### src/rtl/vga_timing_pkg.sv
// VGA timing constants (640x480@60 defaults) shared by the sync generator and the
// renderers, plus a small inclusive-range helper used for screen-bound decodes.
package vga_timing_pkg;

   localparam int COORD_W = 10;

   localparam int DEF_H_ACTIVE = 640;
   localparam int DEF_H_FP     = 16;
   localparam int DEF_H_SYNC   = 96;
   localparam int DEF_H_BP     = 48;
   localparam int DEF_H_TOTAL  = DEF_H_ACTIVE + DEF_H_FP + DEF_H_SYNC + DEF_H_BP;

   localparam int DEF_V_ACTIVE = 480;
   localparam int DEF_V_FP     = 10;
   localparam int DEF_V_SYNC   = 2;
   localparam int DEF_V_BP     = 33;
   localparam int DEF_V_TOTAL  = DEF_V_ACTIVE + DEF_V_FP + DEF_V_SYNC + DEF_V_BP;

   localparam int DEF_H_SYNC_START = DEF_H_ACTIVE + DEF_H_FP;
   localparam int DEF_H_SYNC_END   = DEF_H_SYNC_START + DEF_H_SYNC - 1;
   localparam int DEF_V_SYNC_START = DEF_V_ACTIVE + DEF_V_FP;
   localparam int DEF_V_SYNC_END   = DEF_V_SYNC_START + DEF_V_SYNC - 1;

   localparam int   DEF_CLK_DIV  = 4;
   localparam logic DEF_SYNC_POL = 1'b0;

   function automatic logic in_span(input logic [COORD_W-1:0] v, input int lo, input int hi);
      return (int'(v) >= lo) && (int'(v) <= hi);
   endfunction

endpackage

### src/rtl/vga_pixel_tick.sv
// Pixel-rate prescaler: one-clock pulse every CLK_DIV system clocks; the first pulse
// appears CLK_DIV clocks after reset is released.
module vga_pixel_tick #(
   parameter int CLK_DIV = 4
) (
   input  logic clk,
   input  logic srst,
   output logic pixel_tick
);

   localparam int CNT_W = (CLK_DIV > 1) ? $clog2(CLK_DIV) : 1;
   localparam logic [CNT_W-1:0] LAST = CNT_W'(CLK_DIV - 1);

   logic [CNT_W-1:0] count_reg;
   logic             tick_reg;
   logic             at_last;

   if (CLK_DIV < 1) begin : g_bad_div
      $error("vga_pixel_tick: CLK_DIV must be >= 1");
   end

   assign at_last = (count_reg == LAST);

   always_ff @(posedge clk) begin
      if (srst) begin
         count_reg <= '0;
         tick_reg  <= 1'b0;
      end else begin
         count_reg <= at_last ? '0 : count_reg + 1'b1;
         tick_reg  <= at_last;
      end
   end

   assign pixel_tick = tick_reg;

endmodule

### src/rtl/vga_sync_gen.sv
// VGA timing source: pixel/line counters with registered sync and video-enable decode.
// Define VGA_SYNC_DELAY_EN to add one register stage on hsync/vsync/videoON only.
module vga_sync_gen import vga_timing_pkg::*; #(
   parameter int   H_ACTIVE = DEF_H_ACTIVE,
   parameter int   H_FP     = DEF_H_FP,
   parameter int   H_SYNC   = DEF_H_SYNC,
   parameter int   H_BP     = DEF_H_BP,
   parameter int   V_ACTIVE = DEF_V_ACTIVE,
   parameter int   V_FP     = DEF_V_FP,
   parameter int   V_SYNC   = DEF_V_SYNC,
   parameter int   V_BP     = DEF_V_BP,
   parameter int   CLK_DIV  = DEF_CLK_DIV,
   parameter logic SYNC_POL = DEF_SYNC_POL
) (
   input  logic               clock,
   input  logic               reset,
   output logic               pixelTick,
   output logic [COORD_W-1:0] pixelX,
   output logic [COORD_W-1:0] pixelY,
   output logic               videoON,
   output logic               hsync,
   output logic               vsync,
   output logic               frameStart
);

   localparam int H_TOTAL      = H_ACTIVE + H_FP + H_SYNC + H_BP;
   localparam int V_TOTAL      = V_ACTIVE + V_FP + V_SYNC + V_BP;
   localparam int H_SYNC_START = H_ACTIVE + H_FP;
   localparam int H_SYNC_END   = H_SYNC_START + H_SYNC - 1;
   localparam int V_SYNC_START = V_ACTIVE + V_FP;
   localparam int V_SYNC_END   = V_SYNC_START + V_SYNC - 1;

   // Bit order {hsync, vsync, videoON}; idle is deasserted sync and blanked video.
   localparam logic [2:0] SYNC_IDLE = {~SYNC_POL, ~SYNC_POL, 1'b0};

   if (H_TOTAL > (1 << COORD_W) || V_TOTAL > (1 << COORD_W)) begin : g_bad_total
      $error("vga_sync_gen: H_TOTAL and V_TOTAL must not exceed 1024");
   end

   logic               tick;
   logic [COORD_W-1:0] x_reg, x_next;
   logic [COORD_W-1:0] y_reg, y_next;
   logic               line_end, frame_end;
   logic [2:0]         sync_reg, sync_next;
   logic               frame_reg;

   vga_pixel_tick #(.CLK_DIV(CLK_DIV)) u_pixel_tick (
      .clk        (clock),
      .srst       (reset),
      .pixel_tick (tick)
   );

   always_comb begin
      x_next    = x_reg;
      y_next    = y_reg;
      line_end  = (x_reg == COORD_W'(H_TOTAL - 1));
      frame_end = line_end && (y_reg == COORD_W'(V_TOTAL - 1));
      if (tick) begin
         if (line_end) begin
            x_next = '0;
            y_next = frame_end ? '0 : y_reg + 1'b1;
         end else begin
            x_next = x_reg + 1'b1;
         end
      end
   end

   // Decoding the next-state counters lets the registered outputs line up with pixelX/pixelY.
   always_comb begin
      sync_next    = SYNC_IDLE;
      sync_next[2] = in_span(x_next, H_SYNC_START, H_SYNC_END) ? SYNC_POL : ~SYNC_POL;
      sync_next[1] = in_span(y_next, V_SYNC_START, V_SYNC_END) ? SYNC_POL : ~SYNC_POL;
      sync_next[0] = in_span(x_next, 0, H_ACTIVE - 1) && in_span(y_next, 0, V_ACTIVE - 1);
   end

   always_ff @(posedge clock) begin
      if (reset) begin
         x_reg     <= '0;
         y_reg     <= '0;
         sync_reg  <= SYNC_IDLE;
         frame_reg <= 1'b0;
      end else begin
         x_reg     <= x_next;
         y_reg     <= y_next;
         sync_reg  <= sync_next;
         frame_reg <= tick && frame_end;
      end
   end

`ifdef VGA_SYNC_DELAY_EN
   logic [2:0] sync_dly_reg;

   always_ff @(posedge clock) begin
      if (reset) begin
         sync_dly_reg <= SYNC_IDLE;
      end else begin
         sync_dly_reg <= sync_reg;
      end
   end

   assign hsync   = sync_dly_reg[2];
   assign vsync   = sync_dly_reg[1];
   assign videoON = sync_dly_reg[0];
`else
   assign hsync   = sync_reg[2];
   assign vsync   = sync_reg[1];
   assign videoON = sync_reg[0];
`endif

   assign pixelTick  = tick;
   assign pixelX     = x_reg;
   assign pixelY     = y_reg;
   assign frameStart = frame_reg;

endmodule

### config.mk
export PLATFORM = ihp-sg13g2
export DESIGN_NAME = vga_sync_gen
export DESIGN_NICKNAME = d
export VERILOG_FILES = /design/src/rtl/vga_timing_pkg.sv /design/src/rtl/vga_pixel_tick.sv /design/src/rtl/vga_sync_gen.sv
export SDC_FILE = /design/constraint.sdc
export NUM_CORES = 1
export LEC_CHECK = 0
export BUFFER_PORTS_ARGS = -buffer_cell sg13g2_buf_1
export CAP_MARGIN = 20
export CORE_UTILIZATION = 30
export CTS_BUF_LIST = sg13g2_buf_4 sg13g2_buf_8
export DETAILED_ROUTE_END_ITERATION = 8
export HOLD_SLACK_MARGIN = 0.15
export SYNTH_ARGS = -nofsm -noshare
export SYNTH_HDL_FRONTEND = slang
export SYNTH_SLANG_ARGS = --single-unit
### constraint.sdc
create_clock -name clock -period 1.3 [get_ports clock]
set_clock_uncertainty 0.1 [all_clocks]
set_input_delay 0.26 -clock clock [delete_from_list [all_inputs] [get_ports clock]]
set_output_delay 0.26 -clock clock [all_outputs]
set_load 0.01 [all_outputs]
==> results.md, run 1 <==
Run status:
- The flow ran to the end, and the final reports show no timing, DRC or antenna violations.

Power:
- The internal power of the cells totals 1.28 mW.
- In this run, flip-flops and latches consume 75.1% of the power.
- The part of the total power dissipated in the clock network is 22.8%.
- Per report_power, the combinational group accounts for 2.2% of the total.
- In this run the power density over the cells is 462 mW/mm^2.
- The net load switching power is 0.216 mW.
- The switching power as a share of total power is 14.4%.
- The worst-case vdd ir drop is 3.02 mV.
- For this design the static power due to leakage is 301 nW.

STA:
- The final number of max-transition violations is 0.
- The post-route worst setup slack is 56.9 ps.
- Setup repair after global routing could not meet its margin everywhere.
- Hold timing on the final database bottoms out at a slack of 187 ps.
- Setup violations remaining at the end of the flow were counted as 0.
- The number of max-fanout violations in the final report is 0.
- For the pin with the worst max-slew slack, the measured transition is 204 ps.
- The routed design could run at a clock period as short as 1240 ps.
- The final period utilization is 95.6%.
- The final-report hold violation count came to 0.
- The worst max-slew margin expressed relative to the limit is 91.8%.
- The upper clock frequency limit is 804 MHz.

Critical path:
- On the critical path the largest part of the delay comes from simple AND/OR/NAND/NOR gates.
- At the worst endpoint, the arrival time is 1230 ps.
- The endpoint kind of the worst setup timing path is a flip-flop.
- For this run, the slowest stage of the critical path takes 200 ps.
- The critical path goes through nand3_1 > nor4_2 > buf_2 > buf_1 > nand3_1 > xor2_1 > nor2_1.
- The number of buffers and inverters on the critical path is 2.
- The largest individual stage delay along the critical path comes from the cell nor4_2.
- Of all nets on the critical path, the largest fanout is 7.
- The critical path class is reg2reg.
- The critical path launch point type is a flip-flop.
- For the worst setup path, the data required time is 1290 ps.
- Among the stages of the critical path, the cell type that occurs most often is nand3_1.

Drt:
- The number of vias per cell is 5.23.
- The total wire length after detailed routing is 4810 microns.
- The total DRC errors in the routed layout is 0.
- The Metal4 layer wire length in the routed design is 148 microns.
- The detailed-router iteration count before antenna repair is 4.
- The violation count after the first detailed-routing iteration is 102.
- The count of antenna-violating nets left after detailed routing is 0.
- The routed length on Metal2 is 2590 microns.
- The routed design uses 2080 microns of Metal3 wire.
- The detail-routed net length per standard cell is 20.0 microns.
- The count of vias placed by the detailed router is 1261.

Floorplan:
- The die height is 127 microns.
- The core region is 0.00797 sq mm.
- The flow inserted 0 tap cells.
- Once the floorplan was initialized, standard cells occupied 31.9% of the core.
- Pin placement for this block handled 27 I/O pins.
- The die outline area is 0.0161 sq mm.
- The initialized floorplan defines 23 standard-cell rows.
- The die width is 127 microns.

CTS:
- The clock tree from TritonCTS is done.
- The clock passes through at most 2 buffers.
- The clock root buffer is buf_4.
- The post-cts gate resize count is 0.
- CTS built an H-tree with a depth of 2.
- The later pin in the worst-skew pair is clocked with a latency of 200 ps.
- Clock-pin slew was measured on the worst setup and hold paths at 60 ps.
- The number of CTS-inserted buffers is 5.
- The clock net sink count is 27.

Synth:
- The number of distinct library cells after synthesis is 27.
- The mean instance size in the synthesized netlist is 16.7 sq um.
- The synthesis-stage register bit count is 27.
- The top cell type by area accounts for 52.0% of the synthesized area.
- The yosys synthesis warning count is 1.
- By area the synthesized netlist is led by dfrbpq_1 52%, nor2_1 8.0%, xnor2_1 4.0%.
- The largest total area in the synthesized netlist belongs to dfrbpq_1.
- The share of synthesized area occupied by flip-flops and latches is 52.0%.
- The area of the mapped netlist is 0.00254 sq mm.
- Synthesis handed over a netlist of 152 instances.

Placement:
- At the placement stage, the worst setup path has a slack of -39.6 ps.
- The placer's final routability congestion estimate is 0.452.
- The HPWL after detailed placement is 3880 microns.
- Input and output buffers added on the ports amount to 26.

Final layout:
- The layout overhead on the synthesized area is 27.1%.
- The post-route netlist has 4.98% of its cells at a drive strength greater than 1.
- For this run, the post-layout net count is 242.
- The core occupancy in the finished layout is 40.5%.
- The repair_antennas step left the layout with diodes totalling 0.
- Leaving out fill and tap cells, the most frequent cells in the layout are 58 x buf_1, 28 x nor2_1, 27 x tiehi.
- The most frequent standard cell in the layout excluding fill and tap cells is buf_1.

GRT:
- Across every metal layer, demand over resource in global routing totals 4.46%.
- The first global-routing pass estimated 7930 microns of wire.
- The largest net degree at the start of global routing is 9.
- The number of antenna violations at the first check in global routing was 0.
- The global route total overflow is 0.
- The via count of the first global-routing pass was 1273.

Worst hold path:
- The worst min-delay path class is reg2reg.

Run:
- The number of violations of the max-capacitance limit is 0.
==> layout make-up <==
| type | instances | area [sq um] |
|---|---|---|
| clock buffer | 5 | 72.6 |
| clock inverter | 3 | 16.3 |
| fill | 529 | 4740 |
| inverter | 4 | 21.8 |
| multi-input combinational | 115 | 1150 |
| sequential | 27 | 1330 |
| tie | 27 | 196 |
| timing repair buffer | 60 | 446 |
==> timing repair <==
item                                    4_1_cts  5_1_grt
setup buffers                                 2        3
endpoints found under the setup margin        4        6
pin swaps                                     1        8
hold buffers                                  1        0
endpoints found under the hold margin         1        0
==> final timing paths <==
| kind | start | to | slack (ps) | cells after the start |
|---|---|---|---|---|
| hold / removal | u_pixel_tick.count_reg[1] | u_pixel_tick.pixel_tick | 190 | 1 |
| setup reg to reg | u_pixel_tick.pixel_tick | pixelY[7] | 60 | 7 |
| setup / recovery | u_pixel_tick.pixel_tick | pixelY[7] | 60 | 7 |
| hold reg to reg | u_pixel_tick.count_reg[1] | u_pixel_tick.pixel_tick | 190 | 1 |
==> cell families after synthesis <==
group	after synthesis	share of synthesized area (%)
buffers and inverters	9	2.57
multiplexers	1	0.714
XOR/XNOR	13	7.42
AO/OA/AOI/OAI	17	6.56
AND/OR/NAND/NOR	84	30.4
flip-flops	27	52.0
other	1	0.286
==> synth_stat cells, drive strengths merged <==
cell / count
tiehi: 1
nor4: 4
dfrbpq: 27
nor3: 10
nand2b: 3
nand3: 9
xor2: 6
a22oi: 3
buf: 5
nand3b: 1
nand4: 6
mux2: 1
nor2: 28
xnor2: 7
a21oi: 6
and2: 4
or4: 2
nand2: 6
or2: 3
o21ai: 6
a21o: 2
and4: 2
and3: 5
nor2b: 1
inv: 4
==> through the flow <==
stage               setup TNS (ps)  std cells  cell area (sq um)  power [mW]
floorplan                        0        178               2740        1.16
finish                           0        241               3230        1.49
global route                  -145        241               3230        1.54
detailed placement           -41.0        227               3090        1.17
global placement             -44.5        227               3090        1.17
CTS                              0        238               3210        1.51
==> power by group through the flow <==
stage          Clock (mW)  Sequential, mW  Combinational (mW)
6_report            0.340            1.12              0.0326
5_1_grt             0.379            1.12              0.0387
4_1_cts             0.354            1.12              0.0325
3_5_place_dp            0            1.14              0.0305
3_3_place_gp            0            1.14              0.0302
2_1_floorplan           0            1.14              0.0187
==> metal layers <==
layer   track usage [%]  part of all wire [%]  vias to the layer above
Metal1                -                     -                      701
Metal2             11.9                    54                      537
Metal3             6.57                    43                       23
Metal4                0                   3.1                        0
Metal5                0                     0                        -
No activity file was read; power rests on OpenSTA's default activity.
==> inputs of run 2 (changes only) <==
--- a/config.mk
+++ b/config.mk
@@ -7,7 +7,7 @@
 export LEC_CHECK = 0
 export BUFFER_PORTS_ARGS = -buffer_cell sg13g2_buf_1
 export CAP_MARGIN = 20
-export CORE_UTILIZATION = 30
+export CORE_UTILIZATION = 40
 export CTS_BUF_LIST = sg13g2_buf_4 sg13g2_buf_8
 export DETAILED_ROUTE_END_ITERATION = 8
 export HOLD_SLACK_MARGIN = 0.15
==> run 2 against run 1 <==
Sequential share of layout area shrank 0.20 points. Routed wire length shrank 1.0%. Cell count shrank 0.41%. Via count grew 4.2%. Critical path type unchanged. Largest power group unchanged.
==> results.md, run 2 (synthesized netlist as in run 1, its figures left out) <==
Run status:
- Run status: completed (unchanged).

Final layout:
- The count of placed standard cells in the final layout, fillers left out is 240 (was 241).
- Commonest non-fill, non-tap cells in the layout: 54 x buf_1, 28 x nor2_1, 27 x tiehi (was 58 x buf_1, 28 x nor2_1, 27 x tiehi).
- The layout overhead on the synthesized area is 27.9% (was 27.1%).
- The antenna diode count came to 0 (unchanged).
- The final instance area was 0.00325 sq mm (was 0.00323 sq mm).
- The net total in the final layout came to 241 (was 242).
- The core occupancy in the finished layout is 54.3% (was 40.5%).
- The share of cells above drive strength 1 came to 7.92% (was 4.98%).
- The most frequent standard cell in the layout excluding fill and tap cells is buf_1 (unchanged).

STA:
- The final-layout setup total negative slack is 0 ps (unchanged).
- The upper clock frequency limit is 778 MHz (was 804 MHz).
- The final period utilization is 98.9% (was 95.6%).
- Setup repair after global routing missed its margin: true (unchanged).
- The number of max-fanout violations in the final report was 0 (unchanged).
- The transition time at the pin with the least slew margin is 215 ps (was 204 ps).
- The clock period minus worst slack is 1290 ps (was 1240 ps).
- The post-route worst setup slack is 14.9 ps (was 56.9 ps).
- The worst max-slew margin expressed relative to the limit is 91.4% (was 91.8%).
- The number of failing setup endpoints in the final timing report is 0 (unchanged).
- The final number of max-transition violations is 0 (unchanged).
- The worst slack on hold paths is 188 ps (was 187 ps).
- The final-report hold violation count was 0 (unchanged).

CTS:
- The worst-skew pair later-pin latency was 200 ps (about the same).
- The number of CTS-inserted buffers is 5 (unchanged).
- The maximum number of buffers from clock root to sink is 2 (unchanged).
- The clock tree from TritonCTS is done (unchanged).
- The clock-pin transition on the worst setup and hold timing paths came to 50 ps (was 60 ps).
- The clock net sink count is 27 (unchanged).
- The clock root buffer is buf_4 (unchanged).
- The maximum level of the CTS H-tree is 2 (unchanged).

Critical path:
- The critical path launch point type is a flip-flop (unchanged).
- The maximum fanout along the worst path is 6 (was 7).
- The endpoint kind of the worst setup timing path is a flip-flop (unchanged).
- The critical path class is reg2reg (unchanged).
- The number of buffers and inverters on the critical path is 0 (was 2).
- The arrival time of the worst setup path is 1250 ps (was 1230 ps).
- The highest cell delay on the worst timing path is 260 ps (was 200 ps).
- The setup slack of the most critical reg-to-reg path was 10 ps (was 60 ps).
- Cell breakdown of the critical path: nand3_1 > nor3_1 > o21ai_1 > a22oi_1 > nand4_1 (was nand3_1 > nor4_2 > buf_2 > buf_1 > nand3_1 > xor2_1 > nor2_1).
- The critical path's top delay family was simple AND/OR/NAND/NOR gates (unchanged).
- The cell at the slowest stage of the critical path is dfrbpq_1 (was nor4_2).
- The required arrival time at the worst endpoint is 1260 ps (was 1290 ps).

Drt:
- The detailed-routed wire length on Metal3 came to 1980 microns (was 2080 microns).
- The routed length on Metal2 is 2590 microns (about the same).
- The number of vias per cell is 5.48 (was 5.23).
- The count of antenna-violating nets left after detailed routing is 0 (unchanged).
- The detailed-router iteration count before antenna repair is 4 (unchanged).
- The Metal4 layer wire length in the routed design was 185 microns (was 148 microns).
- The count of vias placed by the detailed router is 1314 (was 1261).
- The highest metal layer used by the detailed router was Metal4 (unchanged).
- The total DRC errors in the routed layout was 0 (unchanged).
- The total wire length after detailed routing is 4760 microns (was 4810 microns).
- The detail-routed net length per standard cell was 19.8 microns (was 20.0 microns).
- The violation count after the first detailed-routing iteration came to 95 (was 102).

Placement:
- The HPWL after detailed placement is 3730 microns (was 3880 microns).
- The number of buffers added on ports is 26 (unchanged).
- The worst slack at placement was 17.2 ps (was -39.6 ps).
- The instance area after placement is 0.00308 sq mm (was 0.00309 sq mm).
- The number of placed instances with taps included is 225 (was 227).
- The placer's final routability congestion estimate is 0.467 (was 0.452).

Floorplan:
- The core area is 0.00599 sq mm (was 0.00797 sq mm).
- The tap cell count came to 0 (unchanged).
- The die height was 115 microns (was 127 microns).
- The initial core utilization is 42.5% (was 31.9%).
- The die outline area is 0.0132 sq mm (was 0.0161 sq mm).
- The die width is 115 microns (was 127 microns).
- The number of top-level pins is 27 (unchanged).
- The number of rows created at floorplan was 20 (was 23).

GRT:
- The via count of the first global-routing pass is 1286 (was 1273).
- The first-pass GRT wire length was 7590 microns (was 7930 microns).
- The number of antenna violations at the first check in global routing is 0 (unchanged).
- The global route total overflow is 0 (unchanged).
- The total routing usage reported by global routing came to 5.31% (was 4.46%).
- The largest net degree at the start of global routing came to 9 (unchanged).

Power:
- The total power density per cell area came to 457 mW/mm^2 (was 462 mW/mm^2).
- The worst-case vdd ir drop is 3.13 mV (was 3.02 mV).
- The cell leakage power is 176 nW (was 301 nW).
- The overall power after layout is 1.48 mW (was 1.49 mW).

Worst hold path:
- The worst min-delay path class is reg2reg (unchanged).

Run:
- The number of violations of the max-capacitance limit is 0 (unchanged).
## run 2: cell count changes in the layout (fill, tap and decap cells not counted)
cell      change
nor3_2        +1
nor3_1        -1
dfrbpq_1      -1
dfrbpq_2      +1
and2_2        +1
nor4_1        -1
nor4_2        +1
buf_2         +3
and2_1        -1
buf_1         -4
## run 2: layer usage
metal | track usage (%) | vias up
Metal1 | - | 702
Metal2 | 13.8 | 574
Metal3 | 8.13 | 38
Metal4 | 0 | 0
Metal5 | 0 | -
## run 2: path summary, 6_finish.rpt
check                             from                   endpoint  cells past startpoint
min reg2reg  u_pixel_tick.count_reg[0]  u_pixel_tick.count_reg[0]                      1
max reg2reg                  pixelY[2]                sync_reg[1]                      5
min          u_pixel_tick.count_reg[0]  u_pixel_tick.count_reg[0]                      1
max                          pixelY[2]                sync_reg[1]                      5
## run 2: power breakdown
group	internal (mW)	switching (mW)
clock network	0.149	0.180
registers	1.12	0.00303
logic	0.00970	0.0230
## run 2: cell type report
class                   count  area (sq um)
fillers                   375          2740
tie cells                  27           196
flip-flops and latches     27          1330
repair buffers             59           445
clock inverters             3          16.3
multi-input cells         115          1170
clock buffers               5          72.6
inverters                   4          21.8
## run 2: timing repair
item	4_1_cts	5_1_grt
gates resized for setup	0	6
setup buffers	0	7
hold buffers	1	0
endpoints found under the hold margin	1	0
setup endpoints to repair	0	11
==> inputs of run 3 (changes only) <==
--- a/config.mk
+++ b/config.mk
@@ -11,6 +11,8 @@
 export CTS_BUF_LIST = sg13g2_buf_4 sg13g2_buf_8
 export DETAILED_ROUTE_END_ITERATION = 8
 export HOLD_SLACK_MARGIN = 0.15
+export RECOVER_POWER = 100
 export SYNTH_ARGS = -nofsm -noshare
 export SYNTH_HDL_FRONTEND = slang
 export SYNTH_SLANG_ARGS = --single-unit
+export TNS_END_PERCENT = 50
==> run 3 against run 2 <==
Count of clock-buffer cells in the layout did not move. Maximum frequency fell by 1.1%. Die area did not move. Critical path depth did not move. Largest cell class unchanged.
==> results.md, run 3 (synthesized netlist as in run 1, its figures left out) <==
Power:
- The cell leakage power is 176 nW (about the same).
- The total power density per cell area was 457 mW/mm^2 (about the same).
- The part of the total power dissipated in the clock network is 22.2% (about the same).
- The net load switching power is 0.206 mW (about the same).
- The sequential power share is 75.6% (about the same).
- The worst-case vdd ir drop is 3.13 mV (about the same).
- The part of the total power dissipated in combinational logic is 2.2% (about the same).
- The switching power as a share of total power was 13.9% (about the same).
- The cell-internal power is 1.28 mW (about the same).

Floorplan:
- The tap cell count is 0 (unchanged).
- The core area was 0.00599 sq mm (unchanged).
- The die height came to 115 microns (unchanged).
- The die width is 115 microns (unchanged).
- The initial core utilization is 42.5% (unchanged).
- The number of top-level pins is 27 (unchanged).
- The number of rows created at floorplan is 20 (unchanged).
- The die outline area came to 0.0132 sq mm (unchanged).

Final layout:
- Commonest non-fill, non-tap cells in the layout: 55 x buf_1, 28 x nor2_1, 27 x tiehi (was 54 x buf_1, 28 x nor2_1, 27 x tiehi).
- The net total in the final layout came to 241 (unchanged).
- The antenna diode count is 0 (unchanged).
- The most frequent standard cell in the layout excluding fill and tap cells is buf_1 (unchanged).
- The core occupancy in the finished layout came to 54.3% (about the same).
- The layout overhead on the synthesized area is 27.8% (was 27.9%).
- The share of cells above drive strength 1 is 7.50% (was 7.92%).

STA:
- The worst max-slew margin expressed relative to the limit is 91.5% (was 91.4%).
- The upper clock frequency limit is 770 MHz (was 778 MHz).
- The worst slack on hold paths is 188 ps (about the same).
- The final period utilization is 99.9% (was 98.9%).
- The number of failing setup endpoints in the final timing report is 0 (unchanged).
- The final-report hold violation count is 0 (unchanged).
- The final number of max-transition violations is 0 (unchanged).
- Setup repair after global routing missed its margin: true (unchanged).
- The number of max-fanout violations in the final report is 0 (unchanged).
- The clock period minus worst slack was 1300 ps (was 1290 ps).
- The transition time at the pin with the least slew margin is 212 ps (was 215 ps).

CTS:
- The clock root buffer is buf_4 (unchanged).
- The worst-skew pair later-pin latency came to 200 ps (about the same).
- The clock-pin transition on the worst setup and hold timing paths was 50 ps (about the same).
- The number of CTS-inserted buffers came to 5 (unchanged).
- The clock net sink count is 27 (unchanged).
- The maximum level of the CTS H-tree is 2 (unchanged).
- The clock tree from TritonCTS was done (unchanged).
- The maximum number of buffers from clock root to sink was 2 (unchanged).

Drt:
- The count of antenna-violating nets left after detailed routing is 0 (unchanged).
- The detail-routed net length per standard cell came to 19.9 microns (was 19.8 microns).
- The Metal4 layer wire length in the routed design came to 164 microns (was 185 microns).
- The routed length on Metal2 is 2630 microns (was 2590 microns).
- The violation count after the first detailed-routing iteration is 106 (was 95).
- The total DRC errors in the routed layout is 0 (unchanged).
- The number of vias per cell was 5.44 (was 5.48).
- The detailed-router iteration count before antenna repair is 4 (unchanged).
- The count of vias placed by the detailed router is 1306 (was 1314).
- The detailed-routed wire length on Metal3 is 1970 microns (was 1980 microns).
- The total wire length after detailed routing is 4770 microns (was 4760 microns).

Run status:
- Run status: completed (unchanged).

Critical path:
- The required arrival time at the worst endpoint is 1260 ps (about the same).
- The maximum fanout along the worst path is 6 (unchanged).
- The critical path launch point type is a flip-flop (unchanged).
- The arrival time of the worst setup path is 1260 ps (was 1250 ps).
- The endpoint kind of the worst setup timing path is a flip-flop (unchanged).
- The critical path class was reg2reg (unchanged).

GRT:
- The via count of the first global-routing pass is 1286 (unchanged).
- The largest net degree at the start of global routing was 9 (unchanged).
- The global route total overflow is 0 (unchanged).
- The first-pass GRT wire length is 7590 microns (unchanged).
- The number of antenna violations at the first check in global routing is 0 (unchanged).
- The total routing usage reported by global routing is 5.31% (unchanged).

Run:
- The number of violations of the max-capacitance limit was 0 (unchanged).

Placement:
- The HPWL after detailed placement was 3730 microns (unchanged).
- The number of buffers added on ports is 26 (unchanged).
- The placer's final routability congestion estimate was 0.467 (unchanged).

Worst hold path:
- The worst min-delay path class is reg2reg (unchanged).
-- run 3: changes by cell type in the layout (fill, tap and decap cells not counted) --
cell   change
buf_1      +1
buf_2      -1
-- run 3: power groups by stage --
stage                     registers [mW]  logic (mW)  clock network [mW]
after floorplan                     1.14      0.0187                   0
after global placement              1.14      0.0298                   0
after detailed placement            1.14      0.0301                   0
after CTS                           1.12      0.0321               0.343
after global routing                1.12      0.0379               0.369
final                               1.12      0.0327               0.329
-- run 3: repair_timing --
action,4_1_cts,5_1_grt
endpoints found under the setup margin,0,11
hold buffers,1,0
hold endpoints to repair,1,0
resized for setup,0,6
setup buffers,0,7
-- run 3: stage by stage --
step | setup WS (ps) | cell area [sq um] | cells | TNS [ps] | total power, mW
after floorplan | 0.640 | 2740 | 178 | 0 | 1.16
after global placement | 39.0 | 3080 | 225 | 0 | 1.17
after detailed placement | 17.2 | 3080 | 225 | 0 | 1.17
after CTS | 4.73 | 3180 | 234 | 0 | 1.50
after global routing | -92.1 | 3250 | 240 | -263 | 1.53
final | 1.11 | 3250 | 240 | 0 | 1.48
-- run 3: layout make-up --
type                            count  area, sq um
Clock inverter                      3         16.3
Tie cell                           27          196
Timing Repair Buffer               59          443
Clock buffer                        5         72.6
Multi-Input combinational cell    115         1170
Inverter                            4         21.8
Fill cell                         375         2740
Sequential cell                    27         1330
-- run 3: worst paths after layout --
kind / startpoint / endpoint / slack [ps] / depth (start not counted)
max: pixelY[2] / sync_reg[1] / 1 / 5
min: u_pixel_tick.count_reg[0] / u_pixel_tick.count_reg[0] / 190 / 1
max reg2reg: pixelY[2] / sync_reg[1] / 1 / 5
min reg2reg: u_pixel_tick.count_reg[0] / u_pixel_tick.count_reg[0] / 190 / 1
-- run 3: metal layers --
metal	global-route usage (%)	part of all wire [%]	vias to the layer above
Metal1	-	-	702
Metal2	13.8	55	567
Metal3	8.13	41	37
Metal4	0	3.4	0
Metal5	0	0	-
-- run 3: critical path, cell delays in order (launching register included) --
cell and delay [ps]:
dfrbpq_1 260, nand3_1 220, nor3_1 190, o21ai_1 100
a22oi_1 150, nand4_1 140
